Note: the PDK is modified. The flow below ran on IHP SG13G2 with a modified .lib file, in which the cells' delays, pin capacitances and power were randomly rescaled. The results are therefore not those of the original IHP SG13G2. The other PDK files (.lef, .gds, wire RC) are unchanged.

### src/rtl/mem32_reader.sv
// Word reader for the mem32 byte memory: four pipelined byte reads assembled into Outdata.
// Define MEM32_READER_LE_EN for little-endian lane order; big-endian when it is undefined.
module mem32_reader #(
    parameter int READ_LAT = 1
) (
    input  logic        clk,
    input  logic        rst,
    input  logic        start,
    input  logic        mem_valid,
    output logic        mem_rd,
    output logic [1:0]  mem_addr,
    input  logic [7:0]  mem_data,
    output logic [31:0] Outdata,
    output logic        done,
    output logic        busy
);

    typedef enum logic [2:0] {IDLE, WAIT_VALID, ISSUE, DRAIN, DONE} state_t;

    state_t                     state_q, state_d;
    logic [1:0]                 cnt_q, cnt_d;
    logic [READ_LAT-1:0]        tag_vld_q, tag_vld_d;
    logic [READ_LAT-1:0][1:0]   tag_addr_q, tag_addr_d;
    logic [31:0]                shadow_q, shadow_d;
    logic [31:0]                out_q, out_d;
    logic                       cap;
    logic [1:0]                 cap_addr;
    logic [1:0]                 lane;

    assign Outdata = out_q;

    always_comb begin
        state_d  = state_q;
        cnt_d    = cnt_q;
        out_d    = out_q;
        mem_rd   = 1'b0;
        mem_addr = 2'b00;
        busy     = (state_q != IDLE);
        done     = (state_q == DONE);

        // The oldest tag marks the byte arriving on mem_data this cycle.
        cap      = tag_vld_q[READ_LAT-1];
        cap_addr = tag_addr_q[READ_LAT-1];
`ifdef MEM32_READER_LE_EN
        lane     = cap_addr;
`else
        lane     = ~cap_addr;
`endif
        shadow_d = shadow_q;
        if (cap) shadow_d[8*lane +: 8] = mem_data;

        case (state_q)
            IDLE: begin
                cnt_d = 2'd0;
                if (start) state_d = mem_valid ? ISSUE : WAIT_VALID;
            end
            WAIT_VALID: begin
                if (mem_valid) state_d = ISSUE;
            end
            ISSUE: begin
                mem_rd   = 1'b1;
                mem_addr = cnt_q;
                cnt_d    = cnt_q + 2'd1;
                if (cnt_q == 2'd3) state_d = DRAIN;
            end
            DRAIN: begin
                // Merge the final byte on the same edge so Outdata never shows a partial word.
                if (cap && cap_addr == 2'd3) begin
                    state_d = DONE;
                    out_d   = shadow_d;
                end
            end
            DONE:    state_d = IDLE;
            default: state_d = IDLE;
        endcase

        tag_vld_d[0]  = mem_rd;
        tag_addr_d[0] = mem_addr;
        for (int i = 1; i < READ_LAT; i++) begin
            tag_vld_d[i]  = tag_vld_q[i-1];
            tag_addr_d[i] = tag_addr_q[i-1];
        end
    end

    always_ff @(posedge clk) begin
        if (rst) begin
            state_q    <= IDLE;
            cnt_q      <= 2'd0;
            tag_vld_q  <= '0;
            tag_addr_q <= '0;
            shadow_q   <= 32'h0;
            out_q      <= 32'h0;
        end else begin
            state_q    <= state_d;
            cnt_q      <= cnt_d;
            tag_vld_q  <= tag_vld_d;
            tag_addr_q <= tag_addr_d;
            shadow_q   <= shadow_d;
            out_q      <= out_d;
        end
    end

endmodule

### config.mk
export PLATFORM = ihp-sg13g2
export DESIGN_NAME = mem32_reader
export DESIGN_NICKNAME = d
export VERILOG_FILES = /design/src/rtl/mem32_reader.sv
export SDC_FILE = /design/constraint.sdc
export NUM_CORES = 1
export LEC_CHECK = 0
export ABC_AREA = 0
export BUFFER_PORTS_ARGS = -buffer_cell sg13g2_buf_2
export CAP_MARGIN = 15
export CORE_ASPECT_RATIO = 0.5
export CORE_UTILIZATION = 35
export CTS_CLUSTER_DIAMETER = 100
export CTS_CLUSTER_SIZE = 4
export DETAILED_ROUTE_END_ITERATION = 7
export LIB_FILES = /design/modified/sg13g2_stdcell_typ_1p20V_25C.lib
export SLEW_MARGIN = 20
export SYNTH_ARGS = -nofsm -noshare
export SYNTH_HDL_FRONTEND = slang
export SYNTH_SLANG_ARGS = --single-unit
### constraint.sdc
create_clock -name clk -period 1.1 [get_ports clk]
set_input_delay 0.11 -clock clk [delete_from_list [all_inputs] [get_ports clk]]
set_output_delay 0.11 -clock clk [all_outputs]
set_load 0.005 [all_outputs]
### ihp-sg13g2_excerpts/config.mk
# Some lines of ihp-sg13g2/config.mk
# The design's config.mk overrides what is set with ?=.
export DONT_USE_CELLS += \
sg13g2_lgcp_1 \
sg13g2_sighold \
sg13g2_slgcp_1 \
sg13g2_dfrbp_2
export MIN_ROUTING_LAYER    ?= Metal2
export MAX_ROUTING_LAYER    ?= Metal5
### ihp-sg13g2_excerpts/tech.lef
# Some lines of ihp-sg13g2/lef/sg13g2_tech.lef
LAYER Metal1
  TYPE ROUTING ;
  DIRECTION HORIZONTAL ;
  PITCH 0.42 ;
  WIDTH 0.16 ;
END Metal1
LAYER Metal2
  TYPE ROUTING ;
  DIRECTION VERTICAL ;
  PITCH 0.48 ;
  WIDTH 0.20 ;
END Metal2
LAYER Metal3
  TYPE ROUTING ;
  DIRECTION HORIZONTAL ;
  PITCH 0.42 ;
  WIDTH 0.20 ;
END Metal3
LAYER Metal4
  TYPE ROUTING ;
  DIRECTION VERTICAL ;
  PITCH 0.48 ;
  WIDTH 0.20 ;
END Metal4
LAYER Metal5
  TYPE ROUTING ;
  DIRECTION HORIZONTAL ;
  PITCH 0.42 ;
  WIDTH 0.20 ;
END Metal5
# Some lines of ihp-sg13g2/lef/sg13g2_stdcell.lef
SITE CoreSite
  CLASS CORE ;
  SIZE 0.48 BY 3.78 ;
END CoreSite
### ihp-sg13g2_excerpts/setRC.tcl
# Some lines of ihp-sg13g2/setRC.tcl
# Resistance in kohm and capacitance in pF, per um of wire. Final timing uses extracted values instead.
set_layer_rc -layer Metal2 -resistance 2.53519E-03 -capacitance 1.69121E-04
set_layer_rc -layer Metal3 -resistance 1.54329E-03 -capacitance 1.82832E-04
set_layer_rc -layer Metal4 -resistance 6.31424E-04 -capacitance 1.66454E-04
set_layer_rc -layer Metal5 -resistance 6.84051E-04 -capacitance 8.57431E-05
set_wire_rc -signal -resistance 2.07259E-03 -capacitance 1.73072E-04
set_wire_rc -clock -resistance 2.48603E-03 -capacitance 1.44812E-04
### ihp-sg13g2_excerpts/modified/cells.lib
/* Modified .lib (not the original IHP SG13G2 values) */
/* Excerpt of the modified library that the flow read. Cells: for some kinds of gate, the type with
   the most instances after synthesis of the first run. It also covers part of the worst setup path
   after layout of the first run. Some of that path's arcs have their delay table, with only the
   index points near the path's slews and loads. Of an arc's conditions, only those that set its
   delay on the path are kept. Further tables are examples, with their first few index points only.
   Other cells, attributes and tables are omitted. */
/* /design/modified/sg13g2_stdcell_typ_1p20V_25C.lib (modified) */
library (sg13g2_stdcell_typ_1p20V_25C) {
  delay_model : table_lookup;
  capacitive_load_unit (1,pf);
  leakage_power_unit : "1pW";
  time_unit : "1ns";
  voltage_unit : "1V";
  nom_voltage : 1.2;
  power_lut_template (POWER_7x7ds1) {
    variable_1 : input_transition_time;
    variable_2 : total_output_net_capacitance;
  }
  lu_table_template (TIMING_DELAY_7x7ds1) {
    variable_1 : input_net_transition;
    variable_2 : total_output_net_capacitance;
  }
  power_lut_template (passive_POWER_7x1ds1) {
    variable_1 : input_transition_time;
  }
  cell (sg13g2_a21oi_1) {
    area : 9.072;
    cell_leakage_power : 96.1607;
    pin (Y) {
      direction : "output";
      function : "!((A1*A2)+B1)";
      max_capacitance : 0.3;
      timing () {
        related_pin : "A1";
        timing_sense : negative_unate;
        timing_type : combinational;
        cell_rise (TIMING_DELAY_7x7ds1) {
          index_1 ("0.0186, 0.0966");
          index_2 ("0.001, 0.0234, 0.039");
          values ( \
            "0.0361209, 0.137601, 0.206927", \
            "0.0559388, 0.162595, 0.232247" \
          );
        }
      }
    }
    pin (A1) {
      direction : "input";
      capacitance : 0.00343587;
    }
    pin (A2) {
      direction : "input";
      capacitance : 0.00347642;
    }
    pin (B1) {
      direction : "input";
      capacitance : 0.00328125;
    }
  }
  cell (sg13g2_and2_1) {
    area : 9.072;
    cell_leakage_power : 82.566;
    pin (X) {
      direction : "output";
      function : "(A*B)";
      max_capacitance : 0.3;
      timing () {
        related_pin : "A";
        timing_sense : positive_unate;
        timing_type : combinational;
        cell_rise (TIMING_DELAY_7x7ds1) {
          index_1 ("0.0186, 0.0966, 0.174");
          index_2 ("0.001, 0.0234, 0.039");
          values ( \
            "0.0696124, 0.141836, 0.187724", \
            "0.103412, 0.176657, 0.222466", \
            "0.125592, 0.199705, 0.24575" \
          );
        }
      }
    }
    pin (A) {
      direction : "input";
      capacitance : 0.00259341;
    }
    pin (B) {
      direction : "input";
      capacitance : 0.00258684;
    }
  }
  cell (sg13g2_buf_1) {
    area : 7.2576;
    cell_leakage_power : 81.6346;
    pin (X) {
      direction : "output";
      function : "A";
      max_capacitance : 0.3;
      timing () {
        related_pin : "A";
        timing_sense : positive_unate;
        timing_type : combinational;
        cell_rise (TIMING_DELAY_7x7ds1) {
          index_1 ("0.0186, 0.0966");
          index_2 ("0.001, 0.0234");
          values ( \
            "0.0402577, 0.0934052", \
            "0.0672092, 0.120875" \
          );
        }
      }
    }
    pin (A) {
      direction : "input";
      capacitance : 0.0026708;
    }
  }
  cell (sg13g2_buf_2) {
    area : 9.072;
    pin (X) {
      direction : "output";
      function : "A";
      max_capacitance : 0.6;
      timing () {
        related_pin : "A";
        timing_sense : positive_unate;
        timing_type : combinational;
        cell_rise (TIMING_DELAY_7x7ds1) {
          index_1 ("0.0966, 0.174");
          index_2 ("0.0468, 0.078");
          values ( \
            "0.133426, 0.168836", \
            "0.154247, 0.189713" \
          );
        }
      }
    }
    pin (A) {
      direction : "input";
      capacitance : 0.00309073;
    }
  }
  cell (sg13g2_dfrbpq_1) {
    area : 48.9888;
    cell_leakage_power : 336.941;
    pin (Q) {
      direction : "output";
      function : "IQ";
      max_capacitance : 0.3;
      timing () {
        related_pin : "CLK";
        timing_sense : non_unate;
        timing_type : rising_edge;
        cell_rise (TIMING_DELAY_7x7ds1) {
          index_1 ("0.0186, 0.0966");
          index_2 ("0.001, 0.0234, 0.039");
          values ( \
            "0.12036, 0.170598, 0.203951", \
            "0.14929, 0.199971, 0.233413" \
          );
        }
      }
    }
    pin (CLK) {
      direction : "input";
      capacitance : 0.00293586;
      internal_power () {
        rise_power (passive_POWER_7x1ds1) {
          index_1 ("0.0186, 0.0966, 0.174");
          values ( \
            "0.00983165, 0.00948784, 0.00951134" \
          );
        }
      }
    }
    pin (D) {
      direction : "input";
      capacitance : 0.0015048;
    }
    pin (RESET_B) {
      direction : "input";
      capacitance : 0.00539186;
    }
    ff (IQ,IQN) {
      clear : "RESET_B'";
      clocked_on : "CLK";
      next_state : "D";
    }
  }
  cell (sg13g2_inv_1) {
    area : 5.4432;
    cell_leakage_power : 48.5125;
    pin (Y) {
      direction : "output";
      function : "!(A)";
      max_capacitance : 0.3;
      timing () {
        related_pin : "A";
        timing_sense : negative_unate;
        timing_type : combinational;
        cell_rise (TIMING_DELAY_7x7ds1) {
          index_1 ("0.0186, 0.0966, 0.174");
          index_2 ("0.001, 0.0234, 0.039");
          values ( \
            "0.0162461, 0.0670686, 0.101228", \
            "0.0314684, 0.100629, 0.13615", \
            "0.0390728, 0.127214, 0.166877" \
          );
        }
      }
    }
    pin (A) {
      direction : "input";
      capacitance : 0.0031542;
    }
  }
  cell (sg13g2_mux2_1) {
    area : 18.144;
    cell_leakage_power : 118.243;
    pin (X) {
      direction : "output";
      function : "(!S*A0)+(S*A1)";
      max_capacitance : 0.3;
      timing () {
        related_pin : "S";
        timing_sense : negative_unate;
        timing_type : combinational;
        when : "(A0 * !A1)";
        cell_fall (TIMING_DELAY_7x7ds1) {
          index_1 ("0.0186, 0.0966");
          index_2 ("0.001, 0.0234, 0.039");
          values ( \
            "0.112272, 0.165794, 0.195057", \
            "0.139314, 0.192778, 0.222139" \
          );
        }
      }
      internal_power () {
        related_pin : "S";
        rise_power (POWER_7x7ds1) {
          index_1 ("0.0186, 0.0966, 0.174");
          index_2 ("0.001, 0.0234, 0.039");
          values ( \
            "0.0110737, 0.011538, 0.0115715", \
            "0.0109622, 0.011403, 0.0114743", \
            "0.0109242, 0.0112786, 0.0113537" \
          );
        }
      }
    }
    pin (A0) {
      direction : "input";
      capacitance : 0.00344788;
    }
    pin (A1) {
      direction : "input";
      capacitance : 0.00357692;
    }
    pin (S) {
      direction : "input";
      capacitance : 0.00626238;
    }
  }
  cell (sg13g2_nand2_1) {
    area : 7.2576;
    cell_leakage_power : 38.9979;
    pin (Y) {
      direction : "output";
      function : "!(A*B)";
      max_capacitance : 0.3;
    }
    pin (A) {
      direction : "input";
      capacitance : 0.00337654;
    }
    pin (B) {
      direction : "input";
      capacitance : 0.0034844;
    }
  }
  cell (sg13g2_nand3_1) {
    area : 9.072;
    pin (Y) {
      direction : "output";
      function : "!(A*B*C)";
      max_capacitance : 0.3;
      timing () {
        related_pin : "C";
        timing_sense : negative_unate;
        timing_type : combinational;
        cell_fall (TIMING_DELAY_7x7ds1) {
          index_1 ("0.0186, 0.0966");
          index_2 ("0.001, 0.0234");
          values ( \
            "0.0394343, 0.132834", \
            "0.0571961, 0.154396" \
          );
        }
      }
    }
    pin (A) {
      direction : "input";
      capacitance : 0.00336933;
    }
    pin (B) {
      direction : "input";
      capacitance : 0.0035211;
    }
    pin (C) {
      direction : "input";
      capacitance : 0.00348563;
    }
  }
  cell (sg13g2_nor2b_1) {
    area : 9.072;
    cell_leakage_power : 58.6161;
    pin (Y) {
      direction : "output";
      function : "!(A+!B_N)";
      max_capacitance : 0.3;
      internal_power () {
        related_pin : "B_N";
        rise_power (POWER_7x7ds1) {
          index_1 ("0.0186, 0.0966");
          index_2 ("0.001, 0.0234, 0.039");
          values ( \
            "0.00523901, 0.00543984, 0.0054255", \
            "0.00511938, 0.00537644, 0.00548893" \
          );
        }
      }
    }
    pin (A) {
      direction : "input";
      capacitance : 0.00292348;
    }
    pin (B_N) {
      direction : "input";
      capacitance : 0.00226593;
    }
  }
  cell (sg13g2_nor3_2) {
    area : 16.3296;
    pin (Y) {
      direction : "output";
      function : "!(A+B+C)";
      max_capacitance : 0.6;
      timing () {
        related_pin : "B";
        timing_sense : negative_unate;
        timing_type : combinational;
        cell_rise (TIMING_DELAY_7x7ds1) {
          index_1 ("0.0186, 0.0966, 0.174");
          index_2 ("0.001, 0.0468");
          values ( \
            "0.0672854, 0.280171", \
            "0.0928133, 0.310428", \
            "0.107957, 0.337662" \
          );
        }
      }
    }
    pin (A) {
      direction : "input";
      capacitance : 0.00575969;
    }
    pin (B) {
      direction : "input";
      capacitance : 0.0057518;
    }
    pin (C) {
      direction : "input";
      capacitance : 0.00557185;
    }
  }
  cell (sg13g2_o21ai_1) {
    area : 9.072;
    cell_leakage_power : 73.4512;
    pin (Y) {
      direction : "output";
      function : "!((A1+A2)*B1)";
      max_capacitance : 0.3;
      timing () {
        related_pin : "A1";
        timing_sense : negative_unate;
        timing_type : combinational;
        cell_rise (TIMING_DELAY_7x7ds1) {
          index_1 ("0.0186, 0.0966, 0.174");
          index_2 ("0.001, 0.0234, 0.039");
          values ( \
            "0.0755309, 0.252699, 0.374012", \
            "0.107744, 0.289316, 0.410949", \
            "0.128689, 0.320654, 0.442733" \
          );
        }
      }
    }
    pin (A1) {
      direction : "input";
      capacitance : 0.003911;
    }
    pin (A2) {
      direction : "input";
      capacitance : 0.0038751;
    }
    pin (B1) {
      direction : "input";
      capacitance : 0.00372317;
    }
  }
  cell (sg13g2_or2_1) {
    area : 9.072;
    cell_leakage_power : 45.958;
    pin (X) {
      direction : "output";
      function : "(A+B)";
      max_capacitance : 0.3;
      timing () {
        related_pin : "A";
        timing_sense : positive_unate;
        timing_type : combinational;
        cell_rise (TIMING_DELAY_7x7ds1) {
          index_1 ("0.0186, 0.0966, 0.174");
          index_2 ("0.001, 0.0234, 0.039");
          values ( \
            "0.0462207, 0.10032, 0.135935", \
            "0.0766949, 0.131223, 0.166881", \
            "0.0963475, 0.151588, 0.187213" \
          );
        }
      }
    }
    pin (A) {
      direction : "input";
      capacitance : 0.00283906;
    }
    pin (B) {
      direction : "input";
      capacitance : 0.00264169;
    }
  }
  cell (sg13g2_tiehi) {
    area : 7.2576;
    cell_leakage_power : 46.4529;
    pin (L_HI) {
      direction : "output";
      function : "1";
    }
  }
}
Results with the modified .lib:
; ---- After elaboration in Yosys (flattened, before gate mapping)
; Index checks and enable logic that the tools add are counted.
[totals]
regBits = 72
input_bits = 12
output_inout_bits = 37
word_cells = 38
[classes]
n_addsub = 2
n_eq_ne = 10
n_shift = 2
n_mux = 11
bitwise = 1
reduce_logical = 6
[ops]
columns = cell, count
row1 = $neg A5 Y34, 1
row2 = $shift A8 B34 Y32 const A, 1
row3 = $shiftx A8 B34 Y32, 1
row4 = $bwmux W32, 1
row5 = $mux W32, 1
row6 = $mux W3, 4
row7 = $pmux W3 S4, 1
row8 = $ne A2 B2 Y1 const B, 4
row9 = $eq A3 B2 Y1 const B, 2
row10 = $eq A2 B2 Y1 const B, 2
row11 = $mux W2, 2
row12 = $pmux W2 S2, 1
row13 = $reduce_and A4 Y1, 1
row14 = $eq A3 B1 Y1 const B, 1
row15 = $eq A3 B3 Y1 const B, 1
row16 = $logic_not A3 Y1, 1
row17 = $reduce_bool A3 Y1, 1
row18 = $add A2 B1 Y2 const B, 1
row19 = $not A2 Y2, 1
row20 = $reduce_and A2 Y1, 1
row21 = $reduce_bool A2 Y1, 1
row22 = $logic_and A1 B1 Y1, 1
row23 = $mux W1, 1

; ---- Logic depth before layout (Yosys ltp)
; Gate-level depths: netlist of the first run.
[depth]
ltp_word = 5
ltp_mapped = 7
mapped_depth_nobuf = 3

; ---- Worst setup path before layout of the first run
; No wires, ideal clock.
[synth_timing]
path_kind = reg-to-reg
start = register tag_addr_q (netlist bit cap_addr[1])
end = register out_q[0], in the netlist Outdata[0]
arrival_ps = 715
required_time_ps = 1008
path_slack_ps = 292
stages_incl_launch_ff = 8
period_less_slack_ps = 808
cell_sequence = dfrbpq_1 > buf_8 > nand3_1 > buf_4 > nor3_2 > buf_8 > buf_16 > mux2_1
[synth_via]
elab_chain_cells = 5
elab_cells_between_ends = 9
classes_between = 1 x add/sub / 1 x eq/ne / 2 x shift / 2 x mux / 1 x bitwise / 2 x reduce/logical
[synth_lines]
columns = element, line_no
row1 = start: declaration, 23  ; logic [READ_LAT-1:0][1:0] tag_addr_q, tag_addr_d;
row2 = start signal: assignment, 97  ; tag_addr_q <= tag_addr_d;
row3 = $not A2 Y2, 47  ; lane = ~cap_addr;
row4 = $neg A5 Y34, 50  ; if (cap) shadow_d[8*lane +: 8] = mem_data;
row5 = $shiftx A8 B34 Y32 or $shift A8 B34 Y32 (tied branches), 50
row6 = $bwmux W32, 50
row7 = $mux W32, 50
row8 = end signal: assignment, 99  ; out_q <= out_d;
row9 = end: declaration, 25  ; logic [31:0] out_q, out_d;
; Parallel ways exist; a longest one is shown, timed or not.
; A chain may end at the register's enable or synchronous reset.

; ---- Worst setup path in the final report of the first run
[layout_timing]
start = register tag_addr_q (netlist bit cap_addr[1])
end = register out_q[25], in the netlist Outdata[25]
; The elaborated chain is that of the path after synthesis.

; ---- Use of the excerpt's cells after synthesis of the first run
[synth_cells_by_type]
columns = cell_type, count, total_area_um2
row1 = nor2b_1, 73, 662.3
row2 = dfrbpq_1, 64, 3135.3
row3 = mux2_1, 40, 725.8
row4 = a21oi_1, 19, 172.4
row5 = buf_1, 17, 123.4
row6 = nand2_1, 12, 87.1
row7 = nand3_1, 11, 99.8
row8 = o21ai_1, 11, 99.8
row9 = and2_1, 4, 36.3
row10 = inv_1, 3, 16.3
row11 = nor3_2, 1, 16.3
row12 = or2_1, 1, 9.1
row13 = tiehi, 1, 7.3
row14 = types not in the excerpt (11), 30, 464.4
row15 = all cells, 287, 5655.4

; ---- Worst setup path after layout of the first run, arc by arc
; With extracted wires. A load is pins plus wire; the timer also models wire resistance, so a delay can differ from the table's value at that load.
[layout_launch]
path_kind = reg-to-reg
launch_clk_at_ns = 0.2463
[layout_arcs]
columns = cell_type, pins, edge_in_out, wire_delay_in_ns, input_transition_ns, fanout, load_cap_pF, cell_delay_ns
row1 = dfrbpq_1, CLK -> Q, rise -> rise, 0.0000, 0.0210, 7, 0.0278, 0.1807
row2 = nand3_1, C -> Y, rise -> fall, 0.0001, 0.0910, 2, 0.0124, 0.1051
row3 = nor3_2, B -> Y, fall -> rise, 0.0001, 0.0884, 2, 0.0173, 0.1674
row4 = buf_2, A -> X, rise -> rise, 0.0002, 0.1480, 7, 0.0538, 0.1543
row5 = buf_1, A -> X, rise -> rise, 0.0010, 0.0945, 3, 0.0220, 0.1168
row6 = mux2_1, S -> X, rise -> fall, 0.0001, 0.0788, 1, 0.0024, 0.1364
[layout_capture]
arrival_ns = 1.1085
required_time_ns = 1.2579
path_slack_ns = 0.1494

Results with the modified .lib:
==> results of run 1 <==
state kept, by name, indices dropped and copies added (netlist names):
signal / flops
cap: 1
Outdata: 32
shadow_q: 24
state_q: 3
cnt_q: 2
cap_addr: 2
worst min-delay path by stage:
stage | from | to | depth (start not counted)
4_1_cts | mem_valid | state_q[1] | 3
6_report | mem_valid | state_q[1] | 3
3_5_place_dp | shadow_q[14] | shadow_q[14] | 2
3_3_place_gp | shadow_q[10] | shadow_q[10] | 2
2_1_floorplan | mem_data[2] | shadow_q[10] | 2
5_1_grt | mem_data[6] | shadow_q[14] | 3
report_power, final:
part,total (mW),switching [mW],internal (mW)
combinational,0.160,0.111,0.0495
clock,2.76,0.898,1.86
sequential,2.85,0.0123,2.83
total,5.77,1.02,4.74
final cells by class:
cell class | instances | area, sq um
fill | 899 | 8340
sequential | 64 | 3140
multi-input combinational | 196 | 2180
clock buffer | 17 | 749
timing repair buffer | 76 | 680
tie | 64 | 464
inverter | 3 | 16.3
metrics by stage:
stage | hold WS (ns) | total power [mW] | setup WS (ns)
3_3_place_gp | 0.213 | 3.02 | 0.193
4_1_cts | 0.0201 | 5.82 | 0.152
2_1_floorplan | 0.192 | 2.96 | 0.292
3_5_place_dp | 0.214 | 3.02 | 0.154
5_1_grt | 0.0272 | 5.94 | 0.0693
6_report | 0.0339 | 5.77 | 0.149
cells by family (layout without fill, tap and decap cells):
kind of cell           after synthesis  after routing  synth area share (%)
AOI/OAI and AO/OA                   31             31                  5.00
other                                1             64                 0.128
DFF                                 64             64                  55.4
buffers and inverters               26             96                  5.97
and+or+nand+nor                    125            125                  20.6
muxes                               40             40                  12.8
critical path, delay by kind of cell (launching register included):
| kind | cells | cell delay (ns) |
|---|---|---|
| simple gates | 2 | 0.28 |
| mux | 1 | 0.14 |
| buf+inv | 2 | 0.27 |
| flops | 1 | 0.18 |
cells in the final DEF (no fill, tap or decap):
cell / synthesis / layout
nand3_1: 11 / 11
a21oi_1: 19 / 19
nand3b_1: 10 / 10
and3_1: 2 / 2
nor3_2: 1 / 1
nor2_1: 3 / 3
or2_1: 1 / 1
dfrbpq_1: 64 / 64
buf_8: 2 / 3
and2_1: 4 / 4
buf_2: 0 / 53
a22oi_1: 1 / 1
tiehi: 1 / 64
nand4_1: 1 / 1
buf_16: 3 / 16
buf_1: 17 / 21
nor2b_2: 2 / 2
mux2_1: 40 / 40
inv_1: 3 / 3
nor2b_1: 73 / 73
nand2b_1: 2 / 2
nor3_1: 3 / 3
nand2_1: 12 / 12
o21ai_1: 11 / 11
per-layer routing:
layer	routed length, um	global-route usage (%)	vias to the layer above
Metal4	80	0.0496	0
Metal1	-	-	1221
Metal2	5090	11.7	886
Metal3	4400	8.93	10
Metal5	0	0	-
==> run metrics, run 1 <==
Worst Max-Slew Pin Slew about 0.40 ns; area growth from synthesis to layout 27.7%; WP data arrival about 1.1 ns; biggest cell delay along the critical path ~0.18 ns; crit end category flip-flop; Antenna Cells 0; Setup crit start kind flip-flop; wirelength, routed roughly 9600 um; Yosys reg bits 64; status complete, but fails checks; worst setup path endpoint Outdata[25]; period utilization between 80% and 90%; initial antenna violation count 0; TritonCTS buffer count 17; PwrDens 798 nW/um^2; post-synthesis sequential area ratio between 50% and 60%; reg-to-reg startpoint cap_addr[1]; total global routing overflow 0; Max Slew Vio Count 0; Min Clock Period, post-route 0.951 ns; Distinct cells, synth 24; # Post-CTS Setup Buffers 0; Placer Congestion ~0.48; Starting Density 36.3%; share of layout cells above drive strength 1 17.9%; failing checks max-fanout violations; largest net degree at the start of global routing 17; Final Util 46.4%; CTS Buffer Depth 2; DRC errors left 0; H-tree depth 4; first-pass GRT wire length ~15000 um; Non-Filler Instances between 400 and 500; top-count cell post-synth nor2b_1; CTS tree built; Final TNS setup 0 ns; Fin Clk Skew ~0.0048 ns; Critical Path Fanout Max 7; Clock transition at path regs 0.02 ns; Max Freq between 1000 and 1500 MHz; port bufs 48; vias in the first global route 2366; required time worst endpoint roughly 1.3 ns; post-CTS sizing 0; hpwl dp between 7000 and 8000 um; Worst Reg-to-Reg Cells 5; syn_area_per_cell a little under 20 sq um; Syn Inst Count 287; DR vias/cell around 5.0; root buffer cell buf_8; hold-fix buffers at CTS 0; design area approximately 7200 sq um; slew margin rel. between 80% and 90%; worst path cell trace nand3_1 -> nor3_2 -> buf_2 -> buf_1 -> mux2_1; Iteration-0 DRC Markers 54; crit path launch cap_addr[1]; # IOs 49; Mapped Area approximately 5700 sq um; core area 15600 sq um; peak supply drop between 10000 and 15000 uV; Static Leakage approximately 440 nW; top cell type's share of synthesized area between 50% and 60%; YS warnings 1; Synth Flop Type dfrbpq_1; Hold Vio Cnt, Final 0; Setup CP Type flip-flop to flip-flop; Net count, final roughly 430; die span in x 215 um; R2R setup slack 0.15 ns; clock latency on the worst-skew pair ~0.25 ns; gr usage total around 5%; clk sinks between 60 and 70; cell taking the most area after synthesis dfrbpq_1; Setup-failing EPs final 0; Die Y ~120 um; Wirelength per Cell 22.8 um; vias post-DR between 2000 and 2500; DRT Pass-1 Iters 4; dpl cells around 400; terminus of the critical flop-to-flop path Outdata[25]; tap cells 0; Commonest cells post-synth nor2b_1, dfrbpq_1, mux2_1; Final ANT Viol Nets 0; RSZ-0062 raised after global routing no; worst hold path class input port to flip-flop; total die area between 20000 and 30000 sq um; Max-cap violations 0; Post-DP Area 6470 sq um; Critical-path top delay cell dfrbpq_1; top cells by area in the synthesized netlist dfrbpq_1, mux2_1, nor2b_1, a21oi_1, buf_16; max-fanout violation count 1; Rows 23
Note: power is estimated with default switching activity, not from simulation.
==> inputs of run 2 (changes only) <==
Settings changed: ABC_AREA 0 to 1, CORE_UTILIZATION 35 to 57, HOLD_SLACK_MARGIN set to 0.12, PLACE_DENSITY set to 0.81.
Results with the modified .lib:
==> run 2 against run 1 <==
Net effect:
- the run still ends with max-fanout violations unresolved
- setup slack worse by 0.012 ns
- non-clock buffer count increased by 12
- global-route usage increased by 3.2 points
- routed wire length up 21%
- synthesized area increased by 9.5%
- combinational power rose by 120%
- maximum frequency shrank 1.2%
- critical path type is now flip-flop to output pin
- critical endpoint is now mem_addr[0]
==> run metrics, run 2 <==
complex-gate fraction of the synthesized area between 10% and 20%; Final TNS setup 0 ns; Die Y 109 um; worst hold path class flip-flop to flip-flop; Worst Max-Slew Pin Slew 0.233 ns; Commonest cells post-synth nand2_1, inv_1, dfrbpq_1; Wirelength per Cell between 15 and 20 um; Min Clock Period, post-route about 0.96 ns; Tot Pwr 6.61 mW; tap cells 0; Synth Flop Type dfrbpq_1; mux share of post-synthesis cell area 0%; post-synthesis sequential area ratio between 50% and 60%; Mapped Area slightly above 6000 sq um; gr usage total a little over 8%; DRT Pass-1 Iters 4; wirelength, routed about 12000 um; status complete, but fails checks; XOR/XNOR share of the synthesized area 0%; clock latency on the worst-skew pair 0.25 ns; top cell type's share of synthesized area around 57%; Placer Congestion ~0.47; total die area 19800 sq um; PwrDens a little over 800 nW/um^2; Clock transition at path regs about 0.02 ns; WP data arrival ~0.85 ns; syn_area_per_cell 14.9 sq um; Antenna Cells 0; die span in x ~180 um; Rows 19; most frequent cells in the layout nand2_1, inv_1, dfrbpq_1, tiehi, buf_2; period utilization 87.5%; Setup-failing EPs final 0; TritonCTS buffer count 17; Post-DP Area 7110 sq um; peak supply drop 18800 uV; top-count cell post-synth nand2_1; Setup CP Type flip-flop to output pin; failing checks max-fanout violations; Yosys reg bits between 70 and 80; commonest non-fill, non-tap cell in the layout nand2_1; simple-gate share of the synthesized area slightly above 20%; DRC errors left 0; total global routing overflow 0; Max-cap violations 0; slew margin rel. 90.7%; vias in the first global route roughly 2900; Hold Vio Cnt, Final 0; CTS Buffer Depth 2; Syn Inst Count around 420; DR vias/cell between 4 and 5; CTS tree built; root buffer cell buf_8; initial antenna violation count 0; first-pass GRT wire length around 19000 um; Static Leakage between 150 and 200 nW; vias post-DR about 2800; port bufs 48; core area between 10000 and 15000 sq um; YS warnings 1; Starting Density 58.7%; RSZ-0062 raised after global routing no; Final ANT Viol Nets 0; Setup crit start kind flip-flop; Net count, final between 500 and 600; top cells by area in the synthesized netlist dfrbpq_1, nand2_1, a21oi_1, inv_1, nor2_1; # IOs slightly below 50; largest family of logic cells by synthesized area simple AND/OR/NAND/NOR gates; max-fanout violation count 1; largest net degree at the start of global routing 17; Distinct cells, synth 21; cell taking the most area after synthesis dfrbpq_1; Critical Path Fanout Max 7; crit end category output pin; H-tree depth 4; area growth from synthesis to layout 31.0%; Fin Clk Skew 0.00572 ns; Max Freq 1040 MHz; required time worst endpoint 0.99 ns; hpwl dp ~8400 um; Max Slew Vio Count 0; Iteration-0 DRC Markers 170; # Post-CTS Setup Buffers 0; share of layout cells above drive strength 1 13.8%; design area a little over 8000 sq um; clk sinks 72
[run 2: cell type report]
type | instances | area (sq um)
clock buffer | 25 | 822
fill | 437 | 2440
inverter | 93 | 521
multi-input combinational | 231 | 1890
sequential | 72 | 3530
tie | 72 | 523
timing repair buffer | 88 | 827
[run 2: final timing paths]
kind	from	to	slack, ns	cells after the start
worst max-delay path	state_q[0]	mem_addr[0]	0.14	6
worst min-delay path	Outdata[11]	Outdata[11]	0.22	2
worst max register to register	cap_addr[1]	Outdata[0]	0.14	6
worst min register to register	Outdata[11]	Outdata[11]	0.22	2
[run 2: through the flow]
step | utilization (%) | cells | hold WS (ns) | worst slack [ns]
after CTS | 76.9 | 581 | 0.227 | 0.128
after global routing | 76.9 | 581 | 0.236 | 0.0504
after global placement | 67.4 | 545 | 0.219 | 0.265
after floorplan | - | 488 | 0.206 | 0.418
after detailed placement | 67.4 | 545 | 0.221 | 0.179
final | 76.9 | 581 | 0.224 | 0.137
[run 2: layer usage]
layer   share of wire, %  up-vias  GRT usage (%)  routed length, um
Metal1                 -     1550              -                  -
Metal2                54     1217           20.9               6330
Metal3                42       65           12.9               4930
Metal4               2.9        2          0.182                339
Metal5              0.11        -              0                 13
[run 2: timing repair]
action | in CTS | in global routing
hold buffers | 11 | 0
endpoints found under the hold margin | 29 | 0
resized for setup | 0 | 0
[run 2: cells by family (layout without fill, tap and decap cells)]
| kind of cell | after synthesis | after routing |
|---|---|---|
| AND/OR/NAND/NOR | 164 | 164 |
| flip-flops | 72 | 72 |
| buffers and inverters | 113 | 206 |
| AO/OA/AOI/OAI | 67 | 67 |
| other | 1 | 72 |
[run 2: where the power goes]
part | internal, mW | total (mW) | switching, mW
Sequential | 3.24 | 3.28 | 0.0358
Clock | 1.98 | 2.98 | 0.992
Combinational | 0.121 | 0.359 | 0.238
Total | 5.35 | 6.61 | 1.27
[run 2: worst max-delay path, stage by stage, from the launching register on]
cell	delay (ns)
dfrbpq_1	0.16
nor2_2	0.17
nand2_1	0.08
inv_1	0.07
nand2_1	0.04
inv_1	0.02
buf_2	0.06
